[src/rtl/ps2_matrix_kbd_pkg.sv]
// Shared scancodes, decoder state and map-ROM entry layout for the PS/2 matrix keyboard.
package ps2_kbd_pkg;

  localparam logic [7:0] SC_EXT    = 8'hE0;
  localparam logic [7:0] SC_BRK    = 8'hF0;
  localparam logic [7:0] SC_PAUSE  = 8'hE1;
  localparam logic [7:0] SC_BAT    = 8'hAA;
  localparam logic [7:0] SC_OVR_LO = 8'h00;
  localparam logic [7:0] SC_OVR_HI = 8'hFF;
  localparam logic [7:0] SC_CTRL   = 8'h14;
  localparam logic [7:0] SC_F11    = 8'h78;

  // Pause is E1 followed by seven more bytes that are swallowed
  localparam int unsigned SKIP_W     = 3;
  localparam logic [2:0]  PAUSE_SKIP = 3'd7;

  localparam int unsigned MAP_FW = 8;
  localparam int unsigned ADDR_W = 9;

  typedef enum logic [1:0] {
    ST_IDLE,
    ST_SKIP,
    ST_LOOKUP,
    ST_APPLY
  } dec_state_e;

  // Map-ROM entry widened to fixed field widths so range checks are size independent
  typedef struct packed {
    logic              valid;
    logic              special;
    logic [MAP_FW-1:0] row;
    logic [MAP_FW-1:0] col;
  } map_ent_t;

  function automatic logic is_flush_code(input logic [7:0] code);
    return (code == SC_BAT) || (code == SC_OVR_LO) || (code == SC_OVR_HI);
  endfunction

endpackage

[src/rtl/ps2_matrix_kbd_if.sv]
// Scancode map ROM bus: keyboard drives {ext, scancode}, ROM returns an entry one cycle later.
interface ps2_map_if #(
  parameter int unsigned ROWS = 6,
  parameter int unsigned COLS = 12
);
  localparam int unsigned MW = 2 + $clog2(ROWS) + $clog2(COLS);

  logic [8:0]    map_addr;
  logic [MW-1:0] map_data;

  modport master (output map_addr, input  map_data);
  modport slave  (input  map_addr, output map_data);
endinterface

[src/rtl/ps2_matrix_kbd_rx.sv]
// PS/2 byte receiver: synchronisers, clock glitch filter, frame shifter, parity/stop checks and timeout.
module ps2_rx #(
  parameter int unsigned FILT    = 8,
  parameter int unsigned TIMEOUT = 50000
) (
  input  logic       clk,
  input  logic       reset,
  input  logic       ps2_clk,
  input  logic       ps2_dat,
  output logic [7:0] code,
  output logic       byte_valid,
  output logic       frame_err
);

  localparam int unsigned FW = $clog2(FILT + 1);
  localparam int unsigned TW = $clog2(TIMEOUT + 1);

  logic [1:0]    clk_sync;
  logic [1:0]    dat_sync;
  logic          filt_lvl;
  logic [FW-1:0] filt_cnt;
  logic [3:0]    bit_cnt;
  logic [9:0]    shreg;
  logic [TW-1:0] to_cnt;

  logic flip;
  logic fall;
  logic timeout;
  logic frame_ok;

  // Filtered level flips on the FILT-th consecutive sample that disagrees with it
  assign flip    = (clk_sync[1] != filt_lvl) && (filt_cnt == FW'(FILT - 1));
  assign fall    = flip & filt_lvl;
  assign timeout = (bit_cnt != 4'd0) && (to_cnt == TW'(TIMEOUT));

  // shreg holds start in [0], data in [8:1], parity in [9]; stop is the live sample
  assign frame_ok = ~shreg[0] & (^shreg[9:1]) & dat_sync[1];

  always_ff @(posedge clk) begin
    if (reset) begin
      clk_sync   <= 2'b11;
      dat_sync   <= 2'b11;
      filt_lvl   <= 1'b1;
      filt_cnt   <= '0;
      bit_cnt    <= '0;
      shreg      <= '0;
      to_cnt     <= '0;
      code       <= '0;
      byte_valid <= 1'b0;
      frame_err  <= 1'b0;
    end else begin
      clk_sync   <= {clk_sync[0], ps2_clk};
      dat_sync   <= {dat_sync[0], ps2_dat};
      byte_valid <= 1'b0;
      frame_err  <= 1'b0;

      if (clk_sync[1] == filt_lvl) begin
        filt_cnt <= '0;
      end else if (flip) begin
        filt_lvl <= clk_sync[1];
        filt_cnt <= '0;
      end else begin
        filt_cnt <= filt_cnt + FW'(1);
      end

      // Idle-time counter saturates at TIMEOUT so it never wraps during long idles
      if (flip) begin
        to_cnt <= '0;
      end else if (to_cnt != TW'(TIMEOUT)) begin
        to_cnt <= to_cnt + TW'(1);
      end

      if (timeout) begin
        bit_cnt   <= '0;
        frame_err <= 1'b1;
      end else if (fall) begin
        if (bit_cnt == 4'd10) begin
          bit_cnt <= '0;
          if (frame_ok) begin
            code       <= shreg[8:1];
            byte_valid <= 1'b1;
          end else begin
            frame_err <= 1'b1;
          end
        end else begin
          shreg   <= {dat_sync[1], shreg[9:1]};
          bit_cnt <= bit_cnt + 4'd1;
        end
      end
    end
  end

endmodule

[src/rtl/ps2_matrix_kbd.sv]
// PS/2 keyboard to host key-matrix emulator: prefix decoding, map-ROM lookup, matrix and modifier state.
module ps2_matrix_kbd
  import ps2_kbd_pkg::*;
#(
  parameter int unsigned ROWS    = 6,
  parameter int unsigned COLS    = 12,
  parameter int unsigned NMOD    = 4,
  parameter int unsigned FILT    = 8,
  parameter int unsigned TIMEOUT = 50000
) (
  input  logic             clk,
  input  logic             reset,
  input  logic             ps2_clk,
  input  logic             ps2_dat,
  input  logic [ROWS-1:0]  row_in,
  output logic [COLS-1:0]  col_out,
  input  logic [COLS-1:0]  col_in,
  output logic [ROWS-1:0]  row_out,
  ps2_map_if.master        map,
  output logic [NMOD-1:0]  mods,
  output logic             reset_key,
  output logic             frame_err
);

  localparam int unsigned RW = $clog2(ROWS);
  localparam int unsigned CW = $clog2(COLS);
  localparam int unsigned MW = 2 + RW + CW;
  localparam int unsigned MI = (NMOD > 1) ? $clog2(NMOD) : 1;

  logic [7:0] code;
  logic       byte_valid;

  ps2_rx #(
    .FILT    (FILT),
    .TIMEOUT (TIMEOUT)
  ) u_rx (
    .clk        (clk),
    .reset      (reset),
    .ps2_clk    (ps2_clk),
    .ps2_dat    (ps2_dat),
    .code       (code),
    .byte_valid (byte_valid),
    .frame_err  (frame_err)
  );

  dec_state_e                 state_q, state_d;
  logic                       ext_q, ext_d;
  logic                       brk_q, brk_d;
  logic                       ctrl_q, ctrl_d;
  logic                       rkey_d;
  logic [SKIP_W-1:0]          skip_q, skip_d;
  logic [ADDR_W-1:0]          addr_q, addr_d;
  logic [ROWS-1:0][COLS-1:0]  matrix_q, matrix_d;
  logic [NMOD-1:0]            mods_d;
  map_ent_t                   ent;

  assign map.map_addr = addr_q;

  // Unpack the ROM word {valid, special, row, col} into fixed-width fields
  always_comb begin
    ent         = '0;
    ent.valid   = map.map_data[MW-1];
    ent.special = map.map_data[MW-2];
    ent.row     = MAP_FW'(map.map_data[RW+CW-1:CW]);
    ent.col     = MAP_FW'(map.map_data[CW-1:0]);
  end

  // Decoder next-state and next-value logic
  always_comb begin
    state_d  = state_q;
    ext_d    = ext_q;
    brk_d    = brk_q;
    ctrl_d   = ctrl_q;
    rkey_d   = reset_key;
    skip_d   = skip_q;
    addr_d   = addr_q;
    matrix_d = matrix_q;
    mods_d   = mods;

    unique case (state_q)
      ST_IDLE: begin
        if (byte_valid) begin
          if (code == SC_EXT) begin
            ext_d = 1'b1;
          end else if (code == SC_BRK) begin
            brk_d = 1'b1;
          end else if (code == SC_PAUSE) begin
            state_d = ST_SKIP;
            skip_d  = PAUSE_SKIP;
            ext_d   = 1'b0;
            brk_d   = 1'b0;
          end else if (is_flush_code(code)) begin
            matrix_d = '0;
            mods_d   = '0;
            ext_d    = 1'b0;
            brk_d    = 1'b0;
            ctrl_d   = 1'b0;
            rkey_d   = 1'b0;
          end else begin
            if (code == SC_CTRL) ctrl_d = ~brk_q;
            if (code == SC_F11)  rkey_d = ctrl_q & ~brk_q;
            addr_d  = {ext_q, code};
            state_d = ST_LOOKUP;
          end
        end
      end

      ST_SKIP: begin
        if (byte_valid) begin
          skip_d = skip_q - SKIP_W'(1);
          if (skip_q == SKIP_W'(1)) state_d = ST_IDLE;
        end
      end

      ST_LOOKUP: state_d = ST_APPLY;

      ST_APPLY: begin
        // Out-of-range entries are silently dropped
        if (ent.valid) begin
          if (ent.special) begin
            if (ent.col < MAP_FW'(NMOD)) mods_d[ent.col[MI-1:0]] = ~brk_q;
          end else if ((ent.row < MAP_FW'(ROWS)) && (ent.col < MAP_FW'(COLS))) begin
            matrix_d[ent.row[RW-1:0]][ent.col[CW-1:0]] = ~brk_q;
          end
        end
        ext_d   = 1'b0;
        brk_d   = 1'b0;
        state_d = ST_IDLE;
      end

      default: state_d = ST_IDLE;
    endcase
  end

  always_ff @(posedge clk) begin
    if (reset) begin
      state_q   <= ST_IDLE;
      ext_q     <= 1'b0;
      brk_q     <= 1'b0;
      ctrl_q    <= 1'b0;
      reset_key <= 1'b0;
      skip_q    <= '0;
      addr_q    <= '0;
      matrix_q  <= '0;
      mods      <= '0;
    end else begin
      state_q   <= state_d;
      ext_q     <= ext_d;
      brk_q     <= brk_d;
      ctrl_q    <= ctrl_d;
      reset_key <= rkey_d;
      skip_q    <= skip_d;
      addr_q    <= addr_d;
      matrix_q  <= matrix_d;
      mods      <= mods_d;
    end
  end

  // Bidirectional scan: a pressed key pulls its column low for a selected row and vice versa
  always_comb begin
    col_out = '1;
    row_out = '1;
    for (int r = 0; r < ROWS; r++) begin
      for (int c = 0; c < COLS; c++) begin
        if (matrix_q[r][c]) begin
          if (!row_in[r]) col_out[c] = 1'b0;
          if (!col_in[c]) row_out[r] = 1'b0;
        end
      end
    end
  end

endmodule

[src/flat_wrapper.sv]
// flat-port wrapper written by rule: the top's interface ports become plain ports
module ps2_matrix_kbd_flat import ps2_kbd_pkg::*;
#(
  parameter int unsigned ROWS    = 6,
  parameter int unsigned COLS    = 12,
  parameter int unsigned NMOD    = 4,
  parameter int unsigned FILT    = 8,
  parameter int unsigned TIMEOUT = 50000
)
  (clk, reset, ps2_clk, ps2_dat, row_in, col_out, col_in, row_out, mods, reset_key, frame_err, map_map_addr, map_map_data);
  ps2_map_if #(.ROWS(ROWS), .COLS(COLS)) map_i ();
  input  logic clk;
  input  logic reset;
  input  logic ps2_clk;
  input  logic ps2_dat;
  input  logic [ROWS-1:0] row_in;
  output logic [COLS-1:0] col_out;
  input  logic [COLS-1:0] col_in;
  output logic [ROWS-1:0] row_out;
  output logic [NMOD-1:0] mods;
  output logic reset_key;
  output logic frame_err;
  output wire logic [$bits(map_i.map_addr)-1:0] map_map_addr;
  input wire logic [$bits(map_i.map_data)-1:0] map_map_data;
  assign map_map_addr = map_i.map_addr;
  assign map_i.map_data = map_map_data;
  ps2_matrix_kbd #(.ROWS(ROWS), .COLS(COLS), .NMOD(NMOD), .FILT(FILT), .TIMEOUT(TIMEOUT)) u_core (.clk(clk), .reset(reset), .ps2_clk(ps2_clk), .ps2_dat(ps2_dat), .row_in(row_in), .col_out(col_out), .col_in(col_in), .row_out(row_out), .map(map_i), .mods(mods), .reset_key(reset_key), .frame_err(frame_err));
endmodule
[config.mk]
export PLATFORM = asap7
export DESIGN_NAME = ps2_matrix_kbd_flat
export DESIGN_NICKNAME = d
export VERILOG_FILES = /design/src/rtl/ps2_matrix_kbd_pkg.sv /design/src/rtl/ps2_matrix_kbd_if.sv /design/src/rtl/ps2_matrix_kbd_rx.sv /design/src/rtl/ps2_matrix_kbd.sv /design/src/flat_wrapper.sv
export SDC_FILE = /design/constraint.sdc
export NUM_CORES = 1
export LEC_CHECK = 0
export ABC_CLOCK_PERIOD_IN_PS = 650
export BUFFER_PORTS_ARGS = -buffer_cell BUFx2_ASAP7_75t_R
export CELL_PAD_IN_SITES_DETAIL_PLACEMENT = 0
export CELL_PAD_IN_SITES_GLOBAL_PLACEMENT = 2
export CORE_MARGIN = 1.2
export CORE_UTILIZATION = 44
export CORNER = TC
export CTS_BUF_LIST = BUFx8_ASAP7_75t_R
export DETAILED_ROUTE_END_ITERATION = 7
export GPL_ROUTABILITY_DRIVEN = 0
export PLACE_DENSITY = 0.94
export SLEW_MARGIN = 0
export SYNTH_ARGS = -nofsm -noshare
export SYNTH_HDL_FRONTEND = slang
export SYNTH_SLANG_ARGS = --single-unit
[constraint.sdc]
# times in ps, capacitances in fF
create_clock -name clk -period 650 [get_ports clk]
set_input_delay 32.5 -clock clk [delete_from_list [all_inputs] [get_ports clk]]
set_output_delay 32.5 -clock clk [all_outputs]
set_load 10 [all_outputs]
==> impl_results.md, run 1 <==
- Clock root buffer: BUFx8
- Area delta synth->final: 6.18%
- Most common cell on crit path: NOR3x1
- Final hold viol count: 0
- Clk sinks: 143
- Outcome: finished clean
- GRT overflow: 0
- Simple-Gate Fraction of Synth Area: 24.5%
- DRT iter0 DRCs: 341
- Max Buffers Root-to-Sink: 2
- Residual DRC count: 0
- First-pass GRT wire length: 4210 um
- Largest family of logic cells by synthesized area: compound AO/OA/AOI/OAI gates
- Clock latency on the worst-skew pair: around 64 ps
- Critical path buffers and inverters: 1
- Lkg Pwr: approximately 120 nW
- Hold Path Class: input port to flip-flop
- CP Data Required Time: 699 ps
- Final Setup Violations: 0
- Die height: around 19 um
- Startpoint types: flip-flop
- WL M3: approximately 1300 um
- Period Utilization, post-route: 63.4%
- Routed wire per std cell: 2.50 um
- WL M4: between 200 and 250 um
- Share of layout cells above drive strength 1: between 20% and 30%
- Port Buf Inserts: 63
- Total number of vias: 8889
- CTS tree: done
- Worst hold margin: 7.03 ps
- DRT antenna net count: 0
- Synthesized-area fraction occupied by adder cells: 0%
- Syn Inst Count: 952
- Critical path's slowest cell: DFFHQNx1
- Initial Util: 44.8%
- Core Box Area: 264 um^2
- Inst Count DP: 1072
- Cells along the critical path: NOR3x1 -> AND5x1 -> NOR3x1 -> AO221x2 -> BUFx3 -> OR2x2 -> AO32x1
- # fillers: about 1400
- Pwr/cell area: 3950 nW/um^2
- WL M2: ~1100 um
- Final slew viol count: 0
- Post-synthesis xor/xnor area fraction: 2.17%
- Die X: 18.8 um
- Clock-pin slew of the registers on the worst-case setup and hold paths: between 15 and 20 ps
- Crit path max-delay family: simple AND/OR/NAND/NOR gates
- Clock skew: approximately 4.6 ps
- Commonest non-fill, non-tap cell in the layout: DFFHQNx1
- Pre-antenna DRT Iters: 4
- Distinct cells, synth: 33
- Commonest cells after routing, fill and taps aside: DFFHQNx1, INVx1, NAND2x1
- Uppermost layer routed: M5
- Fmax: 2.42 GHz
- Worst Tran Pin Value: 230 ps
- Fraction of registers with async set/reset: 0%
- Cells taking the most area after synthesis: DFFHQNx1, OA22x2, NAND2x1, AO32x1, AO21x1
- Num CTS Buffers: 17
- GRT Total Usage: 9.39%
- Ys flop type: DFFHQNx1
- Syn_area_per_cell: between 0.1 and 0.15 um^2
- Synthesized flop and latch total: 143
- Final Non-Filler Cells: 1106
- WP data arrival: 462 ps
- Crit path kind: flip-flop to flip-flop
- Syn nets: 983
- Num rows: 60
- Setup TNS: 0 ps
- Crit end category: flip-flop
- Hold_buf cts: 2
- Antenna Cells: 0
- Pin count of the biggest net entering global routing: 79
- CP max stage delay: 83 ps
- Mapped cell area: approximately 120 um^2
- Final #Nets: 1004
- Vias per Instance: 8.04
- Die ar.: roughly 350 um^2
- Relative slew slack: between 20% and 30%
- Compound-cell area share of the yosys netlist: between 20% and 30%
- Vias in the first global route: 7875
- Seq/Total Area, Yosys: 35.2%
- Max-Cap Viols: 0
- Syn. warnings: 1
- Setup Fix Bufs, Post-CTS: 0
- VDD IR max: 0.00201 V
- Yosys top cell area share: 35.2%
- Post-DP HPWL: 1940 um
- Crit Path Max Fanout: just over 70
- Post-Route WL: around 2800 um
- Num ports: 64
- Min cycle time layout: 412 ps
- Htree depth: 4
- Post-CTS sizing: 0
- RSZ-0062 raised after global routing: no
- Cell taking the most area after synthesis: DFFHQNx1
==> routing by layer <==
layer,up-vias,global-route usage (%)
M7,-,0
M6,0,0
M5,0,1.66
M4,59,2.42
M3,517,18.8
M2,4844,22.8
M1,3469,-
==> final timing paths <==
check / from / end / slack, ps / cells after the start
max: u_core.u_rx.code[5] / u_core.matrix_q[48] / 238 / 7
max reg2reg: u_core.u_rx.code[5] / u_core.matrix_q[48] / 238 / 7
min reg2reg: u_core.u_rx.dat_sync[0] / u_core.u_rx.dat_sync[1] / 46 / 1
min: ps2_clk / u_core.u_rx.clk_sync[0] / 7 / 3
==> cells by family (layout without fill, tap and decap cells) <==
| kind of cell | Yosys count | after routing |
|---|---|---|
| buffers and inverters | 192 | 226 |
| xor gates and xnor gates | 16 | 16 |
| DFF | 143 | 143 |
| and+or+nand+nor | 314 | 314 |
| AOI/OAI and AO/OA | 287 | 287 |
==> report_power, final <==
part / total, W / internal (W) / switching, W
clock: 0.000208 / 0.000103 / 0.000105
combinational: 0.0000252 / 0.00000682 / 0.0000183
sequential: 0.000263 / 0.000261 / 0.00000112
total: 0.000496 / 0.000371 / 0.000125
==> layout make-up <==
class / instances / area (um^2) / area share [%]
Tap cell: 120 / 3.50 / 2.78
Timing Repair Buffer: 69 / 5.09 / 4.05
Clock buffer: 18 / 3.15 / 2.51
Clock inverter: 14 / 1.12 / 0.893
Inverter: 125 / 5.48 / 4.36
Multi-Input combinational cell: 617 / 65.6 / 52.2
Sequential cell: 143 / 41.7 / 33.2
==> synth_stat cells, types with 3 or more instances <==
| cell | n |
|---|---|
| DFFHQNx1 | 143 |
| INVx1 | 125 |
| NAND2x1 | 112 |
| AO21x1 | 82 |
| AO32x1 | 78 |
| OA22x2 | 72 |
| AND3x1 | 64 |
| BUFx2 | 56 |
| AND2x2 | 38 |
| AND4x1 | 31 |
| OA211x2 | 22 |
| OR3x1 | 21 |
| NOR2x1 | 16 |
| AOI211x1 | 11 |
| XNOR2x2 | 11 |
| OR2x2 | 10 |
| BUFx6f | 9 |
| AND5x1 | 7 |
| OA21x2 | 6 |
| OAI21x1 | 6 |
| AOI21x1 | 5 |
| XOR2x2 | 5 |
| NOR3x1 | 4 |
| OR4x1 | 4 |
| OR5x1 | 3 |
==> worst min-delay path, delay by kind of cell <==
kind | cells | cell delay [ps]
buffers and inverters | 2 | 32
and+or+nand+nor | 1 | 21
==> registers in the layout, summed over array words and instances (netlist names), 2 cells and up <==
register              cells
u_core.matrix_q          72
u_core.u_rx.to_cnt       16
u_core.u_rx.shreg        10
u_core.map.map_addr       9
u_core.u_rx.code          8
u_core.mods               4
u_core.u_rx.bit_cnt       4
u_core.u_rx.filt_cnt      4
u_core.skip_q             3
u_core.state_q            2
u_core.u_rx.clk_sync      2
u_core.u_rx.dat_sync      2
==> metrics by stage <==
stage | area, um^2 | utilization [%] | total power (W) | worst slack (ps)
2_1_floorplan | 118 | - | 0.000289 | 315
3_5_place_dp | 121 | 45.9 | 0.000296 | 240
6_report | 126 | 47.6 | 0.000496 | 238
3_3_place_gp | 121 | 45.9 | 0.000296 | 248
4_1_cts | 126 | 47.6 | 0.000497 | 241
5_1_grt | 126 | 47.6 | 0.000506 | 224
Note: power is estimated with default switching activity, not from simulation.
==> run 2: changes to the inputs <==
--- a/config.mk
+++ b/config.mk
@@ -5,17 +5,17 @@
 export SDC_FILE = /design/constraint.sdc
 export NUM_CORES = 1
 export LEC_CHECK = 0
-export ABC_CLOCK_PERIOD_IN_PS = 650
+export ABC_CLOCK_PERIOD_IN_PS = 400
 export BUFFER_PORTS_ARGS = -buffer_cell BUFx2_ASAP7_75t_R
 export CELL_PAD_IN_SITES_DETAIL_PLACEMENT = 0
 export CELL_PAD_IN_SITES_GLOBAL_PLACEMENT = 2
 export CORE_MARGIN = 1.2
-export CORE_UTILIZATION = 44
+export CORE_UTILIZATION = 41
 export CORNER = TC
 export CTS_BUF_LIST = BUFx8_ASAP7_75t_R
 export DETAILED_ROUTE_END_ITERATION = 7
 export GPL_ROUTABILITY_DRIVEN = 0
-export PLACE_DENSITY = 0.94
+export PLACE_DENSITY = 0.89
 export SLEW_MARGIN = 0
 export SYNTH_ARGS = -nofsm -noshare
 export SYNTH_HDL_FRONTEND = slang
==> constraint.sdc (replaced) <==
# times in ps, capacitances in fF
create_clock -name clk -period 400 [get_ports clk]
set_input_delay 20 -clock clk [delete_from_list [all_inputs] [get_ports clk]]
set_output_delay 20 -clock clk [all_outputs]
set_load 10 [all_outputs]
==> run 2 against run 1 <==
  * Via count grew 1.3%
  * Sequential share of layout area shrank 0.50 points
  * Non-clock buffer count grew 19
  * Setup slack lost 200 ps
  * Power grew 64%
  * Clock skew grew 2.0 ps
  * Critical path depth is the same
  * Clock-buffer cell count is the same
  * Core utilization shrank 2.5 points
  * Global-route usage shrank 0.30 points
  * Combinational power grew 75%
  * Clock power grew 64%
  * Critical endpoint is now u_core.matrix_q[52]
  * Largest power group unchanged
  * Highest routed layer unchanged
==> impl_results.md, run 2 (synthesis results as in run 1) <==
- Outcome: finished clean
- Final Non-Filler Cells: around 1100
- Area of the multi-input gates: 65.6 um^2
- Final Setup Violations: 0
- Reg area: 41.7 um^2
- CTS tree: done
- Post-DP HPWL: around 2000 um
- Relative slew slack: 40.1%
- Fin area: between 100 and 150 um^2
- Max reg flops: 72
- Antenna Cells: 0
- Post-CTS sizing: 0
- Htree depth: 4
- Die height: around 19 um
- Final slew viol count: 0
- Lkg Pwr: 125 nW
- Clk sinks: approximately 140
- Total number of vias: 9001
- Post-Route WL: 2880 um
- Util after Layout: between 40% and 50%
- Final hold viol count: 0
- Max-Cap Viols: 0
- Hold Path Class: input port to flip-flop
- Setup TNS: 0 ps
- Inst Count DP: 1091
- Port Buf Inserts: 63
- Area post-placement: 123 um^2
- Setup Fix Bufs, Post-CTS: 0
- Core Box Area: 283 um^2
- Routed wire per std cell: 2.55 um
- Max Buffers Root-to-Sink: 2
- WP data arrival: 421 ps
- Die X: between 15 and 20 um
- Startpoint types: flip-flop
- Vias per Instance: around 8.0
- Min cycle time layout: about 360 ps
- Largest Register: u_core.matrix_q
- Period Utilization, post-route: 91.1%
- Crit end category: flip-flop
- Pin count of the biggest net entering global routing: 72
- Vias in the first global route: 7912
- GRT overflow: 0
- First-pass GRT wire length: 4390 um
- Residual DRC count: 0
- Pre-antenna DRT Iters: 4
- Crit path kind: flip-flop to flip-flop
- Clock-pin slew of the registers on the worst-case setup and hold paths: 17 ps
- DRT antenna net count: 0
- Commonest cells after routing, fill and taps aside: DFFHQNx1, INVx1, NAND2x1
- Area delta synth->final: 7.80%
- Clock latency on the worst-skew pair: 66 ps
- # fillers: 1443
- CP Data Required Time: 457 ps
- Commonest non-fill, non-tap cell in the layout: DFFHQNx1
- Num rows: 62
- Clock skew: approximately 6.7 ps
- Largest regs: u_core.matrix_q x72, u_core.u_rx.to_cnt x16, u_core.u_rx.shreg x10
- VDD IR max: 0.00232 V
- Final #Nets: between 1000 and 1500
- Num CTS Buffers: 17
- Share of layout cells above drive strength 1: 28.8%
- DRT iter0 DRCs: 296
- Worst Tran Pin Value: 192 ps
- Initial Util: 41.8%
- Pwr/cell area: around 6400 nW/um^2
- Num ports: 64
- GRT Total Usage: a little under a tenth
- Crit Path Max Fanout: 71
- Fmax: 2.74 GHz
- Clock root buffer: BUFx8
- Die ar.: 376 um^2
- RSZ-0062 raised after global routing: no
==> run 2: cell count changes in the layout (fill, tap and decap cells not counted) <==
cell / before / now
INVx5: 2 / 4
INVx4: 3 / 2
BUFx6f: 0 / 1
INVx3: 5 / 3
BUFx10: 0 / 1
INVx1: 124 / 125
BUFx3: 4 / 17
BUFx2: 65 / 69
==> run 2: critical path, cell delays in order, from the launching register on <==
cell      delay [ps]
DFFHQNx1          70
AND4x2            56
AND5x2            47
NOR3x1            22
AO221x2           41
BUFx10            36
AO21x1            33
AO32x1            32
==> run 2: layout make-up <==
cell class	instances	area share, %
multi-input cells	617	51.4
flip-flops and latches	143	32.7
repair buffers	88	5.38
inverters	125	4.30
well taps	124	2.83
clock buffers	18	2.47
clock inverters	14	0.891
==> run 2: where the power goes <==
group	internal, W	switching, W
Clock	0.000167	0.000174
Combinational	0.0000131	0.0000310
Sequential	0.000425	0.00000149
==> run 2: path summary, 6_finish.rpt <==
check	start	end	slack, ps	depth (start not counted)
setup / recovery	u_core.u_rx.code[2]	u_core.matrix_q[52]	35	7
hold / removal	reset	u_core.u_rx.frame_err	5	3
setup reg to reg	u_core.u_rx.code[2]	u_core.matrix_q[52]	35	7
hold reg to reg	u_core.u_rx.dat_sync[0]	u_core.u_rx.dat_sync[1]	46	1
==> run 2: stage by stage <==
stage / total power [W] / worst slack, ps / hold slack [ps]
after global routing: 0.000827 / 27.6 / 4.86
final: 0.000812 / 35.5 / 4.66
after global placement: 0.000484 / 55.1 / 46.0
after CTS: 0.000814 / 44.5 / 5.08
after detailed placement: 0.000484 / 49.3 / 46.0
after floorplan: 0.000470 / 64.8 / 30.1
==> run 2: layer usage <==
| metal | wire [um] | track usage (%) | vias up | share of wire [%] |
|---|---|---|---|---|
| M7 | 0 | 0 | - | 0 |
| M6 | 0 | 0 | 0 | 0 |
| M5 | 45 | 1.72 | 0 | 1.6 |
| M2 | 1160 | 21.8 | 4953 | 40 |
| M3 | 1380 | 17.7 | 501 | 48 |
| M1 | - | - | 3507 | - |
| M4 | 293 | 3.07 | 40 | 10 |
==> run 2: repair_timing <==
action	CTS	global route
hold buffers	6	0
endpoints found under the hold margin	4	0
endpoints found under the setup margin	0	0
==> run 3: changes to the inputs <==
--- a/config.mk
+++ b/config.mk
@@ -5,17 +5,18 @@
 export SDC_FILE = /design/constraint.sdc
 export NUM_CORES = 1
 export LEC_CHECK = 0
-export ABC_CLOCK_PERIOD_IN_PS = 400
+export ABC_CLOCK_PERIOD_IN_PS = 326
 export BUFFER_PORTS_ARGS = -buffer_cell BUFx2_ASAP7_75t_R
 export CELL_PAD_IN_SITES_DETAIL_PLACEMENT = 0
 export CELL_PAD_IN_SITES_GLOBAL_PLACEMENT = 2
 export CORE_MARGIN = 1.2
-export CORE_UTILIZATION = 41
+export CORE_UTILIZATION = 37
 export CORNER = TC
 export CTS_BUF_LIST = BUFx8_ASAP7_75t_R
 export DETAILED_ROUTE_END_ITERATION = 7
 export GPL_ROUTABILITY_DRIVEN = 0
-export PLACE_DENSITY = 0.89
+export MAX_ROUTING_LAYER = M5
+export PLACE_DENSITY = 0.85
 export SLEW_MARGIN = 0
 export SYNTH_ARGS = -nofsm -noshare
 export SYNTH_HDL_FRONTEND = slang
==> constraint.sdc (replaced) <==
# times in ps, capacitances in fF
create_clock -name clk -period 326 [get_ports clk]
set_input_delay 16.3 -clock clk [delete_from_list [all_inputs] [get_ports clk]]
set_output_delay 16.3 -clock clk [all_outputs]
set_load 10 [all_outputs]
==> run 3 against run 2 <==
  * Largest power group unchanged
  * Setup slack got worse by 27 ps
  * Register-to-register slack got worse by 27 ps
  * Highest routed layer unchanged
  * Clock power rose by 24%
  * Power rose by 23%
  * Cell area rose by 2.2%
  * Worst hold slack improved by 1.4 ps
  * Combinational power rose by 27%
  * Via count fell by 0.30%
==> impl_results.md, run 3 (synthesis results as in run 1) <==
- Final Total Pwr: ~0.001 W
- Residual DRC count: 0
- Fmax: 3.15 GHz
- CP Data Required Time: roughly 380 ps
- Reg2reg end: u_core.matrix_q[56]
- WP data arrival: 376 ps
- Clock skew: roughly 5.5 ps
- RSZ-0062 raised after global routing: no
- Critical Path Stages: 7
- Critical path buffers and inverters: 1
- Reg-to-reg startpoint: u_core.u_rx.code[6]
- Die height: 20.3 um
- Die ar.: 411 um^2
- Share of layout cells above drive strength 1: 30.6%
- DRT antenna net count: 0
- Commonest non-fill, non-tap cell in the layout: DFFHQNx1
- Largest regs: u_core.matrix_q x72, u_core.u_rx.to_cnt x16, u_core.u_rx.shreg x10
- GRT Total Usage: 10.9%
- Routed wire per std cell: 2.51 um
- Antenna Cells: 0
- Worst hold margin: 6.03 ps
- Max-Cap Viols: 0
- WL M3: 1410 um
- Inst Count DP: 1123
- Area delta synth->final: 10.2%
- Relative slew slack: approximately two thirds
- GRT overflow: 0
- Largest Register: u_core.matrix_q
- CP max stage delay: 65 ps
- Num ports: 64
- Final Setup Violations: 0
- Outcome: finished clean
- Reg2Reg Setup Slack: 8 ps
- Total number of vias: 8974
- Clk sinks: 143
- Crit path max-delay family: compound AO/OA/AOI/OAI gates
- WL M2: 1220 um
- DRT iter0 DRCs: 300
- Htree depth: 4
- Num rows: 65
- First-pass GRT wire length: 4370 um
- Initial Util: 37.8%
- Port Buf Inserts: between 60 and 70
- Core Box Area: approximately 310 um^2
- Crit path kind: flip-flop to flip-flop
- # fillers: 1585
- CTS tree: done
- Vias per Instance: 7.72
- VDD IR max: 0.00310 V
- Final Non-Filler Cells: between 1000 and 1500
- Die X: 20.3 um
- Num CTS Buffers: 17
- Pwr/cell area: 7670 nW/um^2
- Hold Path Class: input port to flip-flop
- Critical path's slowest cell: DFFHQNx1
- Clock root buffer: BUFx8
- Most common cell on crit path: NOR3x1
- Min cycle time layout: 318 ps
- Launch point of the worst path: u_core.u_rx.code[6]
- Pin count of the biggest net entering global routing: 72
- Pre-antenna DRT Iters: 4
- Max reg flops: 72
- CP endpoint: u_core.matrix_q[56]
- Cell count of the worst hold path: 4
- Final #Nets: 1051
- Lkg Pwr: 131 nW
- Commonest cells after routing, fill and taps aside: DFFHQNx1, INVx1, NAND2x1
- Clock-pin slew of the registers on the worst-case setup and hold paths: between 15 and 20 ps
- Final slew viol count: 0
- Final hold viol count: 0
- R2R depth: 7
- Max Buffers Root-to-Sink: 2
- Period Utilization, post-route: a little under 100%
- Worst Tran Pin Value: 111 ps
- Post-Route WL: 2920 um
- Crit end category: flip-flop
- Crit Path Max Fanout: 25
- Post-DP HPWL: 2130 um
- Clock latency on the worst-skew pair: 65 ps
- Cells along the critical path: NOR3x1 -> AND5x1 -> NOR3x1 -> AO221x2 -> BUFx6f -> AO21x1 -> AO32x1
- WL M4: 254 um
- Startpoint types: flip-flop
- Vias in the first global route: approximately 7900
==> run 3: metal layers <==
metal	track usage, %	share of wire, %	up-vias
M5	1.46	1.6	0
M6	-	0	0
M2	20.5	42	4879
M1	-	-	3562
M7	-	0	-
M3	16.7	48	483
M4	2.12	8.7	50
==> run 3: timing repair <==
action | CTS | global route
endpoints found under the setup margin | 0 | 2
resized for setup | 0 | 0
hold buffers | 7 | 0
setup buffers | 0 | 1
hold endpoints to repair | 6 | 0
==> run 3: cell type report <==
cell class	count	area (um^2)	share of cell area, %
Multi-Input combinational cell	617	65.6	50.3
Inverter	125	5.48	4.20
Clock buffer	18	3.15	2.42
Sequential cell	143	41.7	32.0
Timing Repair Buffer	116	9.54	7.31
Clock inverter	13	1.12	0.861
Tap cell	130	3.79	2.91
==> run 3: worst min path at each step <==
| stage | to | startpoint |
|---|---|---|
| 3_5_place_dp | u_core.u_rx.clk_sync[0] | ps2_clk |
| 2_1_floorplan | u_core.u_rx.clk_sync[0] | ps2_clk |
| 3_3_place_gp | u_core.u_rx.clk_sync[0] | ps2_clk |
| 5_1_grt | u_core.mods[0] | map_map_data[7] |
| 6_report | u_core.mods[0] | map_map_data[7] |
| 4_1_cts | u_core.mods[0] | map_map_data[7] |
==> run 3: worst reg2reg max path, stage by stage (launching register included) <==
cell      delay, ps
DFFHQNx1         65
NOR3x1           32
AND5x1           51
NOR3x1           21
AO221x2          47
BUFx6f           30
AO21x1           34
AO32x1           32
==> run 3: stage by stage <==
stage               TNS [ps]  utilization (%)  cell area [um^2]  worst slack, ps
floorplan              -8.79                -               118            -8.79
global placement           0             40.1               126             13.7
detailed placement         0             40.1               126             12.3
CTS                        0             41.7               130             11.4
global route               0             41.7               130            0.393
finish                     0             41.7               130             8.27
==> run 3: power breakdown <==
group          internal, W  leakage (nW)  switching, W  total (W)
registers         0.000521          31.3    0.00000117   0.000522
logic            0.0000175          93.7     0.0000385  0.0000561
clock network     0.000206          5.60      0.000216   0.000422
total             0.000744           131      0.000256    0.00100
